--- src/rtl/project_types.sv ---
// ---------------------------------------------------------------------------
// project_types
// Shared types and constants for the MIPS pipeline.
//   inst_data_t      : 32-bit instruction word returned by instruction memory
//   inst_addr_t      : 32-bit instruction byte address
//   CHIP_ENABLE/     : levels driven on the instruction-memory enable
//   CHIP_DISABLE
//   INST_BYTES       : byte stride between sequential instructions
//   if_id_t          : IF/ID pipeline register contents
// ---------------------------------------------------------------------------
package project_types;

    typedef logic [31:0] inst_data_t;
    typedef logic [31:0] inst_addr_t;

    localparam logic CHIP_ENABLE  = 1'b1;
    localparam logic CHIP_DISABLE = 1'b0;

    localparam int unsigned INST_BYTES = 4;

    typedef struct packed {
        inst_addr_t pc;
        inst_data_t inst;
        logic       valid;
        logic       adel;
    } if_id_t;

endpackage

--- src/rtl/i_fetch_inst.sv ---
// ---------------------------------------------------------------------------
// i_fetch_inst
// Instruction-fetch handshake between the IF stage and instruction memory.
//   en   : chip enable (CHIP_ENABLE / CHIP_DISABLE), driven by master
//   addr : instruction byte address, driven by master
//   data : instruction word, returned combinationally by slave
// ---------------------------------------------------------------------------
interface i_fetch_inst;
    import project_types::*;

    logic       en;
    inst_addr_t addr;
    inst_data_t data;

    modport master (output en, output addr, input  data);
    modport slave  (input  en, input  addr, output data);
endinterface

--- src/rtl/pc_fetch_if_id_reg.sv ---
// ---------------------------------------------------------------------------
// if_id_reg
// IF/ID pipeline register.
// Priority on each rising edge: reset > flush (bubble) > stall (hold) > capture.
//   clk      in  : clock
//   rst      in  : synchronous active-high reset
//   i_stall  in  : hold contents
//   i_flush  in  : replace contents with a bubble
//   i_d      in  : value to capture (if_id_t)
//   o_q      out : registered IF/ID contents (if_id_t)
// ---------------------------------------------------------------------------
module if_id_reg
    import project_types::*;
(
    input  logic   clk,
    input  logic   rst,
    input  logic   i_stall,
    input  logic   i_flush,
    input  if_id_t i_d,
    output if_id_t o_q
);

    if_id_t r_q;

    always_ff @(posedge clk) begin
        if (rst) begin
            r_q <= '0;
        end else if (i_flush) begin
            r_q <= '0;
        end else if (!i_stall) begin
            r_q <= i_d;
        end
    end

    assign o_q = r_q;

endmodule

--- src/rtl/pc_fetch.sv ---
// ---------------------------------------------------------------------------
// pc_fetch
// Instruction-fetch stage: owns the PC, drives the instruction-memory
// handshake and loads the returned word into the IF/ID register.
//   RESET_PC       param : first fetch address after reset
//   clk            in    : clock
//   rst            in    : synchronous active-high reset
//   fetch          if    : i_fetch_inst.master (en, addr out; data in)
//   stall          in    : hold PC and IF/ID
//   flush          in    : redirect to flush_pc, bubble into IF/ID
//   flush_pc       in    : flush redirect target
//   branch_flag    in    : taken branch from ID (delay slot is kept)
//   branch_target  in    : branch redirect target
//   if_pc          out   : PC of instruction in IF/ID
//   if_inst        out   : instruction word in IF/ID
//   if_valid       out   : IF/ID holds a real instruction
//   if_adel        out   : address error on fetch
// Build option: FETCH_ALIGN_CHECK_EN - suppress fetches from misaligned PCs
// and flag them via if_adel; when undefined if_adel stays 0.
// ---------------------------------------------------------------------------
module pc_fetch
    import project_types::*;
#(
    parameter inst_addr_t RESET_PC = 32'h0000_0000
)
(
    input  logic        clk,
    input  logic        rst,
    i_fetch_inst.master fetch,
    input  logic        stall,
    input  logic        flush,
    input  inst_addr_t  flush_pc,
    input  logic        branch_flag,
    input  inst_addr_t  branch_target,
    output inst_addr_t  if_pc,
    output inst_data_t  if_inst,
    output logic        if_valid,
    output logic        if_adel
);

    logic       r_ce;
    inst_addr_t r_pc;
    logic       w_misaligned;
    if_id_t     w_if_id_d;
    if_id_t     w_if_id_q;

`ifdef FETCH_ALIGN_CHECK_EN
    assign w_misaligned = r_ce && (r_pc[1:0] != 2'b00);
`else
    assign w_misaligned = 1'b0;
`endif

    // Enable and address depend only on registered state.
    assign fetch.en   = (r_ce && !w_misaligned) ? CHIP_ENABLE : CHIP_DISABLE;
    assign fetch.addr = r_pc;

    always_ff @(posedge clk) begin
        if (rst) begin
            r_ce <= 1'b0;
            r_pc <= RESET_PC;
        end else begin
            r_ce <= 1'b1;
            if (r_ce) begin
                if (flush) begin
                    r_pc <= flush_pc;
                end else if (stall) begin
                    r_pc <= r_pc;
                end else if (branch_flag) begin
                    r_pc <= branch_target;
                end else begin
                    r_pc <= r_pc + inst_addr_t'(INST_BYTES);
                end
            end
        end
    end

    // Before the first fetch the register is fed a bubble.
    always_comb begin
        w_if_id_d = '0;
        if (r_ce) begin
            w_if_id_d.pc    = r_pc;
            w_if_id_d.inst  = w_misaligned ? '0 : fetch.data;
            w_if_id_d.valid = 1'b1;
            w_if_id_d.adel  = w_misaligned;
        end
    end

    if_id_reg u_if_id_reg (
        .clk     (clk),
        .rst     (rst),
        .i_stall (stall),
        .i_flush (flush),
        .i_d     (w_if_id_d),
        .o_q     (w_if_id_q)
    );

    assign if_pc    = w_if_id_q.pc;
    assign if_inst  = w_if_id_q.inst;
    assign if_valid = w_if_id_q.valid;
    assign if_adel  = w_if_id_q.adel;

endmodule

--- src/flat_wrapper.sv ---
// flat-port wrapper written by rule: the top's interface ports become plain ports
module pc_fetch_flat import project_types::*;
#(
    parameter inst_addr_t RESET_PC = 32'h0000_0000
)
  (clk, rst, stall, flush, flush_pc, branch_flag, branch_target, if_pc, if_inst, if_valid, if_adel, fetch_en, fetch_addr, fetch_data);
  i_fetch_inst fetch_i ();
  input  logic clk;
  input  logic rst;
  input  logic stall;
  input  logic flush;
  input  inst_addr_t flush_pc;
  input  logic branch_flag;
  input  inst_addr_t branch_target;
  output inst_addr_t if_pc;
  output inst_data_t if_inst;
  output logic if_valid;
  output logic if_adel;
  output wire logic [$bits(fetch_i.en)-1:0] fetch_en;
  output wire logic [$bits(fetch_i.addr)-1:0] fetch_addr;
  input wire logic [$bits(fetch_i.data)-1:0] fetch_data;
  assign fetch_en = fetch_i.en;
  assign fetch_addr = fetch_i.addr;
  assign fetch_i.data = fetch_data;
  pc_fetch #(.RESET_PC(RESET_PC)) u_core (.clk(clk), .rst(rst), .fetch(fetch_i), .stall(stall), .flush(flush), .flush_pc(flush_pc), .branch_flag(branch_flag), .branch_target(branch_target), .if_pc(if_pc), .if_inst(if_inst), .if_valid(if_valid), .if_adel(if_adel));
endmodule
--- config.mk ---
export PLATFORM = asap7
export DESIGN_NAME = pc_fetch_flat
export DESIGN_NICKNAME = d
export VERILOG_FILES = /design/src/rtl/project_types.sv /design/src/rtl/i_fetch_inst.sv /design/src/rtl/pc_fetch_if_id_reg.sv /design/src/rtl/pc_fetch.sv /design/src/flat_wrapper.sv
export SDC_FILE = /design/constraint.sdc
export NUM_CORES = 1
export LEC_CHECK = 0
export ABC_AREA = 1
export BUFFER_PORTS_ARGS = -buffer_cell BUFx2_ASAP7_75t_R
export CAP_MARGIN = 10
export CORE_MARGIN = 1.2
export CORE_UTILIZATION = 25
export CORNER = BC
export DETAILED_ROUTE_END_ITERATION = 8
export GPL_TIMING_DRIVEN = 0
export MAX_ROUTING_LAYER = M5
export PLACE_DENSITY_LB_ADDON = 0.25
export SLEW_MARGIN = 20
export SYNTH_ARGS = -nofsm -noshare
export SYNTH_HDL_FRONTEND = slang
export SYNTH_HIERARCHICAL = 1
export SYNTH_MINIMUM_KEEP_SIZE = 0
export SYNTH_SLANG_ARGS = --single-unit
--- constraint.sdc ---
# times in ps, capacitances in fF
create_clock -name clk -period 190 [get_ports clk]
set_clock_uncertainty 5 [all_clocks]
set_input_delay 57 -clock clk [delete_from_list [all_inputs] [get_ports clk]]
set_output_delay 57 -clock clk [all_outputs]
set_load 0.5 [all_outputs]
--- asap7_excerpts/config.mk ---
# Excerpt of asap7/config.mk
# A value set with ?= is a default, which the design's own settings replace.
export DONT_USE_CELLS          = *x1p*_ASAP7* *xp*_ASAP7*
export DONT_USE_CELLS          += SDF* ICG*
export MIN_ROUTING_LAYER       ?= M2
export MIN_CLK_ROUTING_LAYER   ?= M4
export MAX_ROUTING_LAYER       ?= M7
--- asap7_excerpts/tech.lef ---
# Excerpt of asap7/lef/asap7_tech_1x_201209.lef
LAYER M1
  TYPE ROUTING ;
  DIRECTION VERTICAL ;
  PITCH 0.036 ;
  WIDTH 0.018 ;
END M1
LAYER M2
  TYPE ROUTING ;
  DIRECTION HORIZONTAL ;
  WIDTH 0.018 ;
  PITCH 0.045 0.036 ;
END M2
LAYER M3
  TYPE ROUTING ;
  DIRECTION VERTICAL ;
  PITCH 0.036 ;
  WIDTH 0.018 ;
END M3
LAYER M4
  TYPE ROUTING ;
  DIRECTION HORIZONTAL ;
  PITCH 0.048 ;
  WIDTH 0.024 ;
END M4
LAYER M5
  TYPE ROUTING ;
  DIRECTION VERTICAL ;
  PITCH 0.048 ;
  WIDTH 0.024 ;
END M5
LAYER M6
  TYPE ROUTING ;
  DIRECTION HORIZONTAL ;
  PITCH 0.064 ;
  WIDTH 0.032 ;
END M6
LAYER M7
  TYPE ROUTING ;
  DIRECTION VERTICAL ;
  PITCH 0.064 ;
  WIDTH 0.032 ;
  TYPE ROUTING ;
  DIRECTION VERTICAL ;
END M7
# Excerpt of asap7/lef/asap7sc7p5t_28_R_1x_220121a.lef
SITE asap7sc7p5t
  CLASS CORE ;
  SIZE 0.054 BY 0.270 ;
END asap7sc7p5t
--- asap7_excerpts/setRC.tcl ---
# Excerpt of asap7/setRC.tcl
# kohm/um and fF/um, for estimates until the routed wires are extracted.
set_layer_rc -layer M2 -resistance 4.62311E-02 -capacitance 1.84542E-01
set_layer_rc -layer M3 -resistance 3.63251E-02 -capacitance 1.53955E-01
set_layer_rc -layer M4 -resistance 2.03083E-02 -capacitance 1.89434E-01
set_layer_rc -layer M5 -resistance 1.93005E-02 -capacitance 1.71593E-01
set_layer_rc -layer M6 -resistance 1.18619E-02 -capacitance 1.76146E-01
set_layer_rc -layer M7 -resistance 1.25311E-02 -capacitance 1.47030E-01
set_wire_rc -signal -resistance 3.23151E-02 -capacitance 1.73323E-01
set_wire_rc -clock -resistance 5.13971E-02 -capacitance 1.44549E-01
--- asap7_excerpts/cells.lib ---
/* An excerpt, not the whole library; the values are those that the flow read. It holds, for a
   selection of cell families, the type with the most instances after synthesis of run 1. Some cells
   of the worst setup path after layout of run 1 are included. Delay tables are given for some arcs
   of that path, cut to the rows and columns near its slews and loads. The other tables are samples,
   cut to their first index points. Units and nominal conditions, the same in each file, are given
   once. Other cells, attributes and tables are omitted. */
/* asap7/lib/NLDM/asap7sc7p5t_AO_RVT_FF_nldm_211120.lib.gz */
library (asap7sc7p5t_AO_RVT_FF_nldm_211120) {
  delay_model : table_lookup;
  capacitive_load_unit (1,ff);
  leakage_power_unit : "1pW";
  time_unit : "1ps";
  voltage_unit : "1V";
  nom_temperature : 0;
  nom_voltage : 0.77;
  operating_conditions (PVT_0P77V_0C) {
    process : 1;
    temperature : 0;
    voltage : 0.77;
  }
  cell (AOI21x1_ASAP7_75t_R) {
    area : 0.11664;
    leakage_power () {
      value : 80.7926;
    }
    pin (Y) {
      direction : output;
      function : "(!A1 * !B) + (!A2 * !B)";
      max_capacitance : 23.04;
    }
    pin (A1) {
      direction : input;
      capacitance : 1.23979;
      rise_capacitance : 1.22328;
      fall_capacitance : 1.23979;
    }
    pin (A2) {
      direction : input;
      capacitance : 1.08977;
      rise_capacitance : 1.08884;
      fall_capacitance : 1.08977;
    }
    pin (B) {
      direction : input;
      capacitance : 1.24162;
      rise_capacitance : 1.24162;
      fall_capacitance : 1.23913;
    }
  }
}
/* asap7/lib/NLDM/asap7sc7p5t_INVBUF_RVT_FF_nldm_220122.lib.gz */
library (asap7sc7p5t_INVBUF_RVT_FF_nldm_211120) {
  lu_table_template (delay_template_7x7_x1) {
    variable_1 : input_net_transition;
    variable_2 : total_output_net_capacitance;
  }
  cell (BUFx3_ASAP7_75t_R) {
    area : 0.08748;
    pin (Y) {
      direction : output;
      function : "A";
      max_capacitance : 92.16;
      timing () {
        related_pin : "A";
        timing_sense : positive_unate;
        timing_type : combinational;
        cell_rise (delay_template_7x7_x1) {
          index_1 ("10, 20, 40");
          index_2 ("1.44, 2.88");
          values ( \
            "13.1278, 14.7776", \
            "15.8255, 17.495", \
            "19.397, 21.1285" \
          );
        }
      }
    }
    pin (A) {
      direction : input;
      capacitance : 0.693513;
      rise_capacitance : 0.693366;
      fall_capacitance : 0.693513;
    }
  }
  cell (INVx1_ASAP7_75t_R) {
    area : 0.04374;
    leakage_power () {
      value : 32.6162;
    }
    pin (Y) {
      direction : output;
      function : "!A";
      max_capacitance : 46.08;
    }
    pin (A) {
      direction : input;
      capacitance : 0.683716;
      rise_capacitance : 0.683678;
      fall_capacitance : 0.683716;
    }
  }
  cell (INVx2_ASAP7_75t_R) {
    area : 0.05832;
    pin (Y) {
      direction : output;
      function : "!A";
      max_capacitance : 92.16;
      timing () {
        related_pin : "A";
        timing_sense : negative_unate;
        timing_type : combinational;
        cell_rise (delay_template_7x7_x1) {
          index_1 ("20, 40, 80");
          index_2 ("1.44, 2.88, 5.76");
          values ( \
            "8.25895, 11.2629, 15.8389", \
            "10.978, 14.9511, 21.1601", \
            "14.7425, 20.1642, 28.4331" \
          );
        }
      }
    }
    pin (A) {
      direction : input;
      capacitance : 1.32045;
      rise_capacitance : 1.31949;
      fall_capacitance : 1.32045;
    }
  }
}
/* asap7/lib/NLDM/asap7sc7p5t_SIMPLE_RVT_FF_nldm_211120.lib.gz */
library (asap7sc7p5t_SIMPLE_RVT_FF_nldm_250407) {
  cell (NAND2x1_ASAP7_75t_R) {
    area : 0.08748;
    cell_leakage_power : 73.0228;
    leakage_power () {
      value : 73.0228;
    }
    pin (Y) {
      direction : output;
      function : "(!A) + (!B)";
      max_capacitance : 46.08;
    }
    pin (A) {
      direction : input;
      capacitance : 1.07898;
      rise_capacitance : 1.07898;
      fall_capacitance : 1.04531;
    }
    pin (B) {
      direction : input;
      capacitance : 1.08055;
      rise_capacitance : 1.07894;
      fall_capacitance : 1.08055;
    }
  }
  cell (NOR2x1_ASAP7_75t_R) {
    area : 0.08748;
    cell_leakage_power : 45.8729;
    leakage_power () {
      value : 45.8729;
    }
    pin (Y) {
      direction : output;
      function : "(!A * !B)";
      max_capacitance : 46.08;
    }
    pin (A) {
      direction : input;
      capacitance : 1.08944;
      rise_capacitance : 1.05275;
      fall_capacitance : 1.08944;
    }
    pin (B) {
      direction : input;
      capacitance : 1.10419;
      rise_capacitance : 1.10419;
      fall_capacitance : 1.10223;
    }
  }
}
/* asap7/lib/NLDM/asap7sc7p5t_SEQ_RVT_FF_nldm_220123.lib */
library (asap7sc7p5t_SEQ_RVT_FF_nldm_220123) {
  lu_table_template (delay_template_7x7) {
    variable_1 : input_net_transition;
    variable_2 : total_output_net_capacitance;
  }
  power_lut_template (passive_power_template_7x1) {
    variable_1 : input_transition_time;
  }
  cell (DFFHQNx1_ASAP7_75t_R) {
    area : 0.2916;
    leakage_power () {
      value : 150.698;
    }
    pin (QN) {
      direction : output;
      function : "IQN";
      max_capacitance : 46.08;
    }
    pin (CLK) {
      direction : input;
      capacitance : 0.52201;
      rise_capacitance : 0.517449;
      fall_capacitance : 0.52201;
      internal_power () {
        when : "(!D * !QN)";
        fall_power (passive_power_template_7x1) {
          index_1 ("5, 10");
          values ( \
            "0.729938, 0.724046" \
          );
        }
      }
    }
    pin (D) {
      direction : input;
      capacitance : 0.62135;
      rise_capacitance : 0.62135;
      fall_capacitance : 0.619256;
    }
    ff (IQN,IQNN) {
      clocked_on : "CLK";
      next_state : "!D";
    }
  }
  cell (DFFHQNx2_ASAP7_75t_R) {
    area : 0.30618;
    pin (QN) {
      direction : output;
      function : "IQN";
      max_capacitance : 92.16;
      timing () {
        related_pin : "CLK";
        timing_sense : non_unate;
        timing_type : rising_edge;
        cell_fall (delay_template_7x7) {
          index_1 ("10, 20, 40, 80");
          index_2 ("2.88, 5.76");
          values ( \
            "45.5373, 52.0612", \
            "48.2708, 54.794", \
            "52.2227, 58.7419", \
            "57.3981, 63.9267" \
          );
        }
      }
    }
    pin (CLK) {
      direction : input;
      capacitance : 0.521959;
      rise_capacitance : 0.517415;
      fall_capacitance : 0.521959;
    }
    pin (D) {
      direction : input;
      capacitance : 0.621553;
      rise_capacitance : 0.621553;
      fall_capacitance : 0.619432;
    }
    ff (IQN,IQNN) {
      clocked_on : "CLK";
      next_state : "!D";
    }
  }
}
-- Yosys cells after proc, flatten, opt, wreduce, memory -nomap -nowiden
Cells that the tools add are included.
- flip-flop bits (word level): 99
- bits of input ports: 101
- output and inout bits: 99
- $add $sub $neg: 1
- eq/ne operators: 1
- mux-type cells: 6
- reduce and logical (&&, ||, !) cells: 2
- operator list (operator ; number):
    $mux 32 ; 3
    $mux 66 ; 1
    $add 32x3->32 const B ; 1
    $mux 1 ; 2
    $ne 2x1->1 const B ; 1
    $reduce_and 2->1 ; 1
    $reduce_or 2->1 ; 1

-- Depth between registers and ports, before layout
Gate-level depths: netlist of run 1.
- depth after elaboration: 4
- mapped depth: 9
- mapped depth without buffers: 8

-- Modules after synthesis
The synthesis of run 1 kept the hierarchy.
- modules (own cells, without submodules) (module ; instances ; cells an instance ; area each (um^2) ; seq. area each (um^2)):
    pc_fetch ; 1 ; 446 ; 50.505 ; 9.623
    if_id_reg ; 1 ; 355 ; 44.586 ; 19.246

-- Worst setup path after synthesis of run 1
Ideal clock, no wire load.
- path type: flip-flop to flip-flop
- start: register u_core.r_pc[3] (netlist: u_core/fetch.addr[3])
- end: register u_core.r_pc[10] (netlist: u_core/fetch.addr[10])
- library setup time: 14.9 ps
- data arrival time: 175.9 ps
- required time: 170.1 ps
- path slack: -5.8 ps
- stages on the path, launching flop included: 9
- period minus slack after synthesis: 195.8 ps
- cells stage by stage: DFFHQNx1 -> NOR2x2 -> NAND2x2 -> NOR2x2 -> NAND2x2 -> INVx3 -> NAND2x1 -> AO21x1 -> AND2x4
- cells in the longest elaborated chain, start to end: 4
- ends and longest elaborated chain (item ; RTL line ; source):
    from (decl) ; pc_fetch.sv:42 ; inst_addr_t r_pc;
    from (signal assigned) ; pc_fetch.sv:65 ; r_pc <= flush_pc;
    from (signal assigned) ; pc_fetch.sv:67 ; r_pc <= r_pc;
    from (signal assigned) ; pc_fetch.sv:69 ; r_pc <= branch_target;
    $add 32x3->32 ; pc_fetch.sv:71 ; r_pc <= r_pc + inst_addr_t'(INST_BYTES);
    $mux 32 ; pc_fetch.sv:68 ; end else if (branch_flag) begin
    $mux 32 ; pc_fetch.sv:66 ; end else if (stall) begin
    $mux 32 ; pc_fetch.sv:64 ; if (flush) begin
No other way between the ends. The select of a mux whose other input is x is not followed.
A chain may end at the register's enable or synchronous reset.

-- Final worst setup path of run 1
- start: register u_core.r_pc[2] (netlist: u_core/fetch.addr[2])
- end: output port fetch_addr[2]
- RTL lines (item ; RTL line ; source):
    to (decl) ; flat_wrapper.sv:20 ; output wire logic [$bits(fetch_i.addr)-1:0] fetch_addr;
No word-level cell between the ends.

-- Cells and area after synthesis of run 1, for the excerpt's cell types
- instances and area (library cell ; number ; total area (um^2)):
    NAND2x1 ; 177 ; 15.484
    INVx1 ; 111 ; 4.855
    DFFHQNx1 ; 99 ; 28.868
    AOI21x1 ; 96 ; 11.197
    NOR2x1 ; 72 ; 6.299
    BUFx3 ; 15 ; 1.312
    INVx2 ; 5 ; 0.292
    other types (22) ; 226 ; 26.783
    total ; 801 ; 95.091

-- Cell delays on the worst setup path of the routed design of run 1
Loads are pin plus wire capacitance. Wire resistance can move a delay away from a plain table lookup.
- path type: flip-flop to output port
- clock arrival at the launching flip-flop: 50.5 ps
- arcs (library cell ; arc ; edge in and out ; wire delay to the input (ps) ; input slew (ps) ; load (fF) ; arc delay (ps)):
    DFFHQNx2 ; CLK -> QN ; rise -> fall ; 0.0 ; 22.3 ; 5.27 ; 53.9
    INVx2 ; A -> Y ; fall -> rise ; 0.3 ; 28.3 ; 1.52 ; 9.5
    BUFx3 ; A -> Y ; rise -> rise ; 0.1 ; 11.3 ; 1.10 ; 13.1
- data arrival time: 127.6 ps
- required time: 128.0 ps
- path slack: 0.4 ps

==> results.cfg, run 1 <==
[detailed_routing]
drt_wl_total_um = 2860
route.detailed.drc = 0
num_vias = 7475
dr_wl_m3_um = 1330
detail_route.wl_per_cell_um = 2.31
drt-pass1-iter-count = 4
ant_nets = 0
viasPerCell = 6.02
maxUsedRoutingLayer = M5
wl_m2_um = 1220
wl_m4_um = 166
dr.first_iter.drc_count = 68

[global_route]
grt_max_degree = 16
grt_usage_pct = 9.38
grt-ovfl-total = 0
grt_pass1_vias = 7193
grt_pass1_wl_um = 4210

[floorplan]
ioPinCount = 200
initial_utilization_pct = 25.5
die_y_um = 21.9
die_w_um = 21.9
die-area_sq_um = 480
rows = 71
core_area_sq_um = 373

[worst_setup_path]
slowest_stage = DFFHQNx2
cp-end-kind = output port
path_max_fanout = 4
worstPathCellList = INVx2 -> BUFx3
crit_required_ps = 128
cp.arrival_ps = 128
max_stage_delay_ps = 54
crit_type = reg -> out
critPathLaunchType = register

[logic_synthesis]
synth.distinct_cells = 29
yosys_warnings = 34
ys.flop_type = DFFHQNx1
synth_top_area_share_pct = 30.4
synth_common_cells = NAND2x1, INVx1, DFFHQNx1
syn_area_sq_um = 95.1
synth-seq-area-share_pct = 30.4
yosys-top-cells-area = DFFHQNx1, NAND2x1, AOI21x1, NOR2x1, INVx1
synth_largest_area_cell = DFFHQNx1
syn_area_per_cell_sq_um = 0.119
synthCells = 801
async_reset_ff_share_pct = 0
ys_seq_elements = 99
syn_nets = 902
synth.most_common_cell = NAND2x1

[clock_network]
cts_hold_buf = 0
path_clk_slew_ps = 22
cts_root_buf = BUFx4
clock-sinks = 99
clkLatencyLatePin_ps = 51
cts_tree = done
htree_levels = 3
cts_buffer_depth = 2
cts-buffers-inserted = 9

[power_and_ir_drop]
power_density_nw_per_um2 = 15000
leakage_nw = 81.5
p_total_w = 0.00189
ir_worst_vdd_mv = 5.23

[sta]
hold_ws_ps = 13.1
tightest_slew_ps = 59.2
rsz0062_at_grt = yes
max_slew_margin_pct = 81.5
setup_violations = 0
setup_ws_ps = 0.442
finalCritPeriodShare_pct = 99.8
drv_slew = 0
fmax_ghz = 5.28
hold_viol_final = 0
setup_tns_ps = 0
fin_crit_ps = 190

[place]
pre_cts_ws_ps = -50.4
dp_cells = 1142
place.gp.congestion = 0.609
io_buffers = 199
hpwl_um = 2210

[job]
cap_violations = 0

[worst_hold_path]
min_path_type = in -> reg

[cells_and_area]
drive_gt1_share_pct = 45.5
seqCellArea_sq_um = 29.1
final_cells = 1241
fillers = 1908
final_nets = 1195
multi_input_area_sq_um = 55.7
diodes = 0
syn_to_final_growth_pct = 32.7

[outcome]
status = finished, final reports clean
==> cell usage in the layout, fill, tap and decap left out, types with 6 or more instances in the layout <==
| master | instances |
|---|---|
| BUFx3 | 101 |
| NOR2x1 | 59 |
| INVx2 | 22 |
| AOI22x1 | 6 |
| NAND3x1 | 13 |
| AND2x2 | 39 |
| DFFHQNx1 | 86 |
| BUFx4 | 9 |
| AOI221x1 | 19 |
| NAND2x1 | 175 |
| NOR2x2 | 20 |
| BUFx2 | 207 |
| OA21x2 | 24 |
| BUFx6f | 28 |
| DFFHQNx2 | 13 |
| INVx1 | 89 |
| AOI21x1 | 96 |
| NAND2x2 | 11 |
| AO21x1 | 34 |
| OAI21x1 | 9 |
==> power breakdown <==
group	total, W	internal [W]	switching (W)
logic	0.000498	0.000237	0.000261
registers	0.000835	0.000817	0.0000176
clock network	0.000558	0.000268	0.000290
total	0.00189	0.00132	0.000569
==> sequential cells by signal, indices dropped and copies added, names as in the netlist <==
| name | flops |
|---|---|
| u_core/fetch.addr | 32 |
| u_core/r_ce | 1 |
| u_core/u_if_id_reg/o_q | 66 |
==> repair_timing <==
| action | in CTS | in global routing |
|---|---|---|
| setup buffers | 68 | 23 |
| pin swaps | 7 | 29 |
| gates resized for setup | 70 | 35 |
| endpoints found under the setup margin | 43 | 43 |
==> layout make-up <==
cell class / instances / area share [%]
inverters: 117 / 4.47
repair buffers: 290 / 18.6
flip-flops and latches: 99 / 23.0
clock buffers: 15 / 1.59
clock inverters: 1 / 0.0809
tie cells: 1 / 0.0347
plain buffers: 52 / 4.73
well taps: 142 / 3.28
multi-input cells: 524 / 44.2
==> critical path, delay by kind of cell (launching register included) <==
kind / cells / cell delay (ps)
flip-flops: 1 / 54
buffers and inverters: 2 / 23
==> through the flow <==
step	utilization, %	cell area [sq um]
4_1_cts	33.3	124
2_1_floorplan	-	95.1
3_3_place_gp	30.5	114
5_1_grt	33.9	126
6_report	33.9	126
3_5_place_dp	30.5	114
==> final timing paths <==
kind | slack [ps] | cells after the start | start | endpoint
min reg2reg | 40 | 3 | u_core/u_if_id_reg/o_q[50] | u_core/u_if_id_reg/o_q[50]
max reg2reg | 2 | 8 | u_core/fetch.addr[2] | u_core/fetch.addr[10]
max | 0.4 | 2 | u_core/fetch.addr[2] | fetch_addr[2]
min | 13 | 3 | branch_target[7] | u_core/fetch.addr[7]
==> routing by layer <==
metal | GRT usage [%] | vias to the layer above
M3 | 14.2 | 328
M7 | - | -
M4 | 1.90 | 146
M1 | - | 3086
M6 | - | 0
M5 | 2.52 | 0
M2 | 16.5 | 3915
==> kinds of logic after synthesis <==
kind of cell | after synthesis | synth area share (%)
other | 1 | 0.0460
AO/OA/AOI/OAI | 198 | 25.2
AND/OR/NAND/NOR | 326 | 32.4
flip-flops | 99 | 30.4
buffers and inverters | 177 | 12.0
No activity file was read; power rests on OpenSTA's default activity.
==> run 2, diff against run 1 <==
Settings changed: CORE_MARGIN 1.2 to 1.
==> results.cfg, run 2 (synthesis results as in run 1) <==
[detailed_routing]
ant_nets = 0
dr.first_iter.drc_count = 42
drt_wl_total_um = 2800
detail_route.wl_per_cell_um = 2.27
num_vias = 7411
route.detailed.drc = 0
viasPerCell = 6.02
drt-pass1-iter-count = 4

[cells_and_area]
syn_to_final_growth_pct = 31.6
final_nets = 1186
fin_util_pct = 33.6
final_cells = 1232
drive_gt1_share_pct = 44.8
final_common_cell = BUFx2
diodes = 0
largest_reg_flops = 66
mostFrequentLayoutCells = BUFx2, NAND2x1, BUFx3
final_area_sq_um = 125

[outcome]
status = finished, violations left
failed_checks = setup timing

[worst_hold_path]
min_from = branch_target[7]
min_path_type = in -> reg
worstHoldPathCells = 3
min_to = u_core/fetch.addr[7]

[worst_setup_path]
cp.arrival_ps = 129
reg2reg_slack_ps = 0.3
crit_required_ps = 128
cp-end-kind = output port
path_max_fanout = 3
critPathLaunchType = register
rr_worst_depth = 10
r2r-end = u_core/fetch.addr[10]
r2r-start = u_core/fetch.addr[7]
crit_type = reg -> out

[sta]
finalCritPeriodShare_pct = 100
setup_violations = 1
drv_slew = 0
hold_ws_ps = 13.0
fin_crit_ps = 191
setup_ws_ps = -0.539
rsz0062_at_grt = yes
hold_viol_final = 0
max_slew_margin_pct = 81.9
fmax_ghz = 5.25
tightest_slew_ps = 57.9

[place]
place.gp.congestion = 0.591
pre_cts_ws_ps = -49.7
placed_cell_area_sq_um = 114
dp_cells = 1142
hpwl_um = 2160
io_buffers = 199

[floorplan]
die_y_um = 21.5
die_w_um = 21.5
die-area_sq_um = 462
rows = 71
ioPinCount = 200
initial_utilization_pct = 25.5
core_area_sq_um = 373

[clock_network]
clock-sinks = 99
clkLatencyLatePin_ps = 51
cts_buffer_depth = 2
cts_hold_buf = 0
path_clk_slew_ps = 24
cts_root_buf = BUFx4
htree_levels = 3
cts_tree = done
cts-buffers-inserted = 9

[global_route]
grt_pass1_vias = 7247
grt_usage_pct = 9.55
grt-ovfl-total = 0
grt_max_degree = 16
grt_pass1_wl_um = 4080

[power_and_ir_drop]
power_density_nw_per_um2 = 14900
leakage_nw = 80.2
ir_worst_vdd_mv = 4.60

[job]
cap_violations = 0
run 2: changes by cell type in the layout (fill, tap and decap cells not counted), sizes merged:
cell	previous run	this run
BUF	357	347
INV	118	119
run 2: routing by layer:
metal  vias up  routed length (um)  track usage, %
M7           -                   0               -
M6           0                   0               -
M5           0                 126            2.25
M4         141                 179            2.32
M3         348                1310            14.6
M2        3854                1190            16.5
M1        3068                   -               -
run 2: timing repair:
| action | in CTS | in global routing |
|---|---|---|
| resized for setup | 76 | 21 |
| setup buffers | 63 | 20 |
| endpoints found under the hold margin | 0 | 0 |
| pin swaps | 7 | 13 |
| endpoints found under the setup margin | 42 | 45 |
run 2: power breakdown:
group	switching [W]	total (W)	leakage, nW	internal (W)
Clock	0.000284	0.000540	1.69	0.000256
Sequential	0.0000185	0.000836	16.8	0.000817
Combinational	0.000258	0.000494	61.7	0.000236
run 2: how the worst max path moves through the flow:
| stage | startpoint | endpoint | slack, ps | depth (start not counted) |
|---|---|---|---|---|
| after floorplan | u_core/fetch.addr[3] | u_core/fetch.addr[10] | 0.7 | 8 |
| after global placement | flush | u_core/fetch.addr[10] | -50 | 8 |
| after detailed placement | flush | u_core/fetch.addr[10] | -50 | 8 |
| after CTS | u_core/r_ce | fetch_en | -13 | 4 |
| after global routing | u_core/fetch.addr[2] | fetch_addr[2] | -7 | 2 |
| final | u_core/fetch.addr[2] | fetch_addr[2] | -0.5 | 2 |
run 2: cell type report:
cell class,count,area [sq um]
repair buffers,282,22.7
clock inverters,2,0.146
multi-input cells,524,55.4
plain buffers,51,6.07
well taps,142,4.14
flip-flops and latches,99,29.1
tie cells,1,0.0437
fillers,1919,248
inverters,117,5.63
clock buffers,14,1.90
run 2: metrics by stage:
stage / setup TNS (ps) / power, W
final: -0.539 / 0.00187
after global routing: -96.0 / 0.00193
after CTS: -29.0 / 0.00188
after detailed placement: -1114 / 0.00128
after global placement: -1106 / 0.00128
after floorplan: 0 / 0.00115
run 2: worst max-delay path, stage by stage, from the launching register on:
cell,delay [ps]
DFFHQNx2,54
INVx2,10
BUFx3,13
==> run 3, diff against run 2 <==
Settings changed: MAX_ROUTING_LAYER M5 to not set, SKIP_LAST_GASP set to 1.
==> results.cfg, run 3 (synthesis results as in run 1) <==
[outcome]
status = finished, violations left
failed_checks = setup timing

[job]
cap_violations = 0

[worst_setup_path]
cp-end-kind = register
rr_worst_depth = 10
path_depth = 10
cp.arrival_ps = 230
endpoint = u_core/fetch.addr[10]
cp_top_family = simple AND/OR/NAND/NOR gates
slowest_stage = DFFHQNx1
path_max_fanout = 7
cp_num_buf_inv = 3
crit_required_ps = 229
reg2reg_slack_ps = -0.3
r2r-end = u_core/fetch.addr[10]
worstPathCellList = BUFx6f -> BUFx6f -> NOR2x2 -> NAND2x2 -> NOR2x2 -> NAND2x2 -> INVx3 -> NAND2x1 -> AO21x1 -> AND2x4
max_stage_delay_ps = 41
crit_type = reg -> reg
cp-startpoint = u_core/fetch.addr[7]
critPathLaunchType = register
r2r-start = u_core/fetch.addr[7]

[clock_network]
path_clk_slew_ps = 23
clkLatencyLatePin_ps = 52
htree_levels = 3
cts-buffers-inserted = 9
clock-sinks = 99
cts_tree = done
cts_hold_buf = 0
cts_buffer_depth = 2
cts_root_buf = BUFx4

[global_route]
grt_pass1_vias = 7245
grt-ovfl-total = 0
grt_usage_pct = 7.32
grt_pass1_wl_um = 4060
grt_max_degree = 16

[cells_and_area]
mostFrequentLayoutCells = BUFx2, NAND2x1, BUFx3
syn_to_final_growth_pct = 31.9
final_nets = 1189
final_common_cell = BUFx2
drive_gt1_share_pct = 44.6
multi_input_area_sq_um = 55.3
seqCellArea_sq_um = 29.1
fillers = 1915
diodes = 0
largest_reg_flops = 66

[place]
place.gp.congestion = 0.554
io_buffers = 199
hpwl_um = 2160
pre_cts_ws_ps = -49.6

[sta]
tightest_slew_ps = 58.5
hold_viol_final = 0
setup_ws_ps = -0.257
setup_violations = 2
max_slew_margin_pct = 81.7
fmax_ghz = 5.26
rsz0062_at_grt = yes
drv_slew = 0
setup_tns_ps = -0.436
finalCritPeriodShare_pct = 100
fin_crit_ps = 190

[detailed_routing]
drt-pass1-iter-count = 4
dr_wl_m3_um = 1320
drt_wl_total_um = 2810
detail_route.wl_per_cell_um = 2.28
viasPerCell = 6.06
wl_m2_um = 1150
route.detailed.drc = 0
ant_nets = 0
dr.first_iter.drc_count = 64
wl_m4_um = 225
num_vias = 7478

[floorplan]
rows = 71
initial_utilization_pct = 25.5
ioPinCount = 200
core_area_sq_um = 373
die-area_sq_um = 462
die_y_um = 21.5
die_w_um = 21.5

[power_and_ir_drop]
leakage_nw = 80.7
p_total_w = 0.00187
ir_worst_vdd_mv = 4.59
power_density_nw_per_um2 = 14900

[worst_hold_path]
min_path_type = in -> reg
-- run 3: how the worst min path moves through the flow --
stage | from | end | slack [ps] | depth (start not counted)
floorplan | u_core/u_if_id_reg/o_q[22] | u_core/u_if_id_reg/o_q[22] | 39 | 3
global route | branch_target[7] | u_core/fetch.addr[7] | 11 | 3
global placement | u_core/u_if_id_reg/o_q[28] | u_core/u_if_id_reg/o_q[28] | 40 | 3
CTS | branch_target[11] | u_core/fetch.addr[11] | 10 | 3
finish | branch_target[7] | u_core/fetch.addr[7] | 13 | 3
detailed placement | u_core/u_if_id_reg/o_q[55] | u_core/u_if_id_reg/o_q[55] | 40 | 3
-- run 3: area by class of cell --
class	instances	share of cell area (%)
plain buffers	51	4.84
clock buffers	14	1.51
clock inverters	2	0.116
inverters	117	4.48
multi-input cells	524	44.1
flip-flops and latches	99	23.2
well taps	142	3.30
tie cells	1	0.0349
repair buffers	285	18.4
-- run 3: power breakdown --
group / internal [W] / switching, W / total, W / leakage, nW
Sequential: 0.000817 / 0.0000185 / 0.000836 / 16.8
Clock: 0.000256 / 0.000285 / 0.000542 / 1.69
Combinational: 0.000237 / 0.000257 / 0.000493 / 62.3
-- run 3: routing by layer --
metal  global-route usage, %  up-vias  part of all wire [%]
M4                      2.82      141                   8.0
M2                      16.1     3908                    41
M1                         -     3074                     -
M3                      14.6      355                    47
M5                      2.23        0                   4.4
M7                         0        -                     0
M6                         0        0                     0
-- run 3: per-stage QoR --
stage / util (%) / instances / hold slack [ps] / instance area, sq um
floorplan: - / 801 / 39.1 / 95.1
global placement: 30.5 / 1142 / 39.7 / 114
detailed placement: 30.5 / 1142 / 40.0 / 114
CTS: 33.1 / 1220 / 9.99 / 123
global route: 33.7 / 1235 / 10.5 / 125
finish: 33.7 / 1235 / 13.0 / 125
-- run 3: timing repair --
item / in CTS / in global routing
endpoints found under the setup margin: 42 / 46
pin swaps: 4 / 19
endpoints found under the hold margin: 0 / 0
resized for setup: 72 / 22
setup buffers: 62 / 24
-- run 3: tightest hold or removal path, delay by kind of cell --
kind                   cells  cell delay [ps]
buffers and inverters      1               11
AO/OA/AOI/OAI              2               14
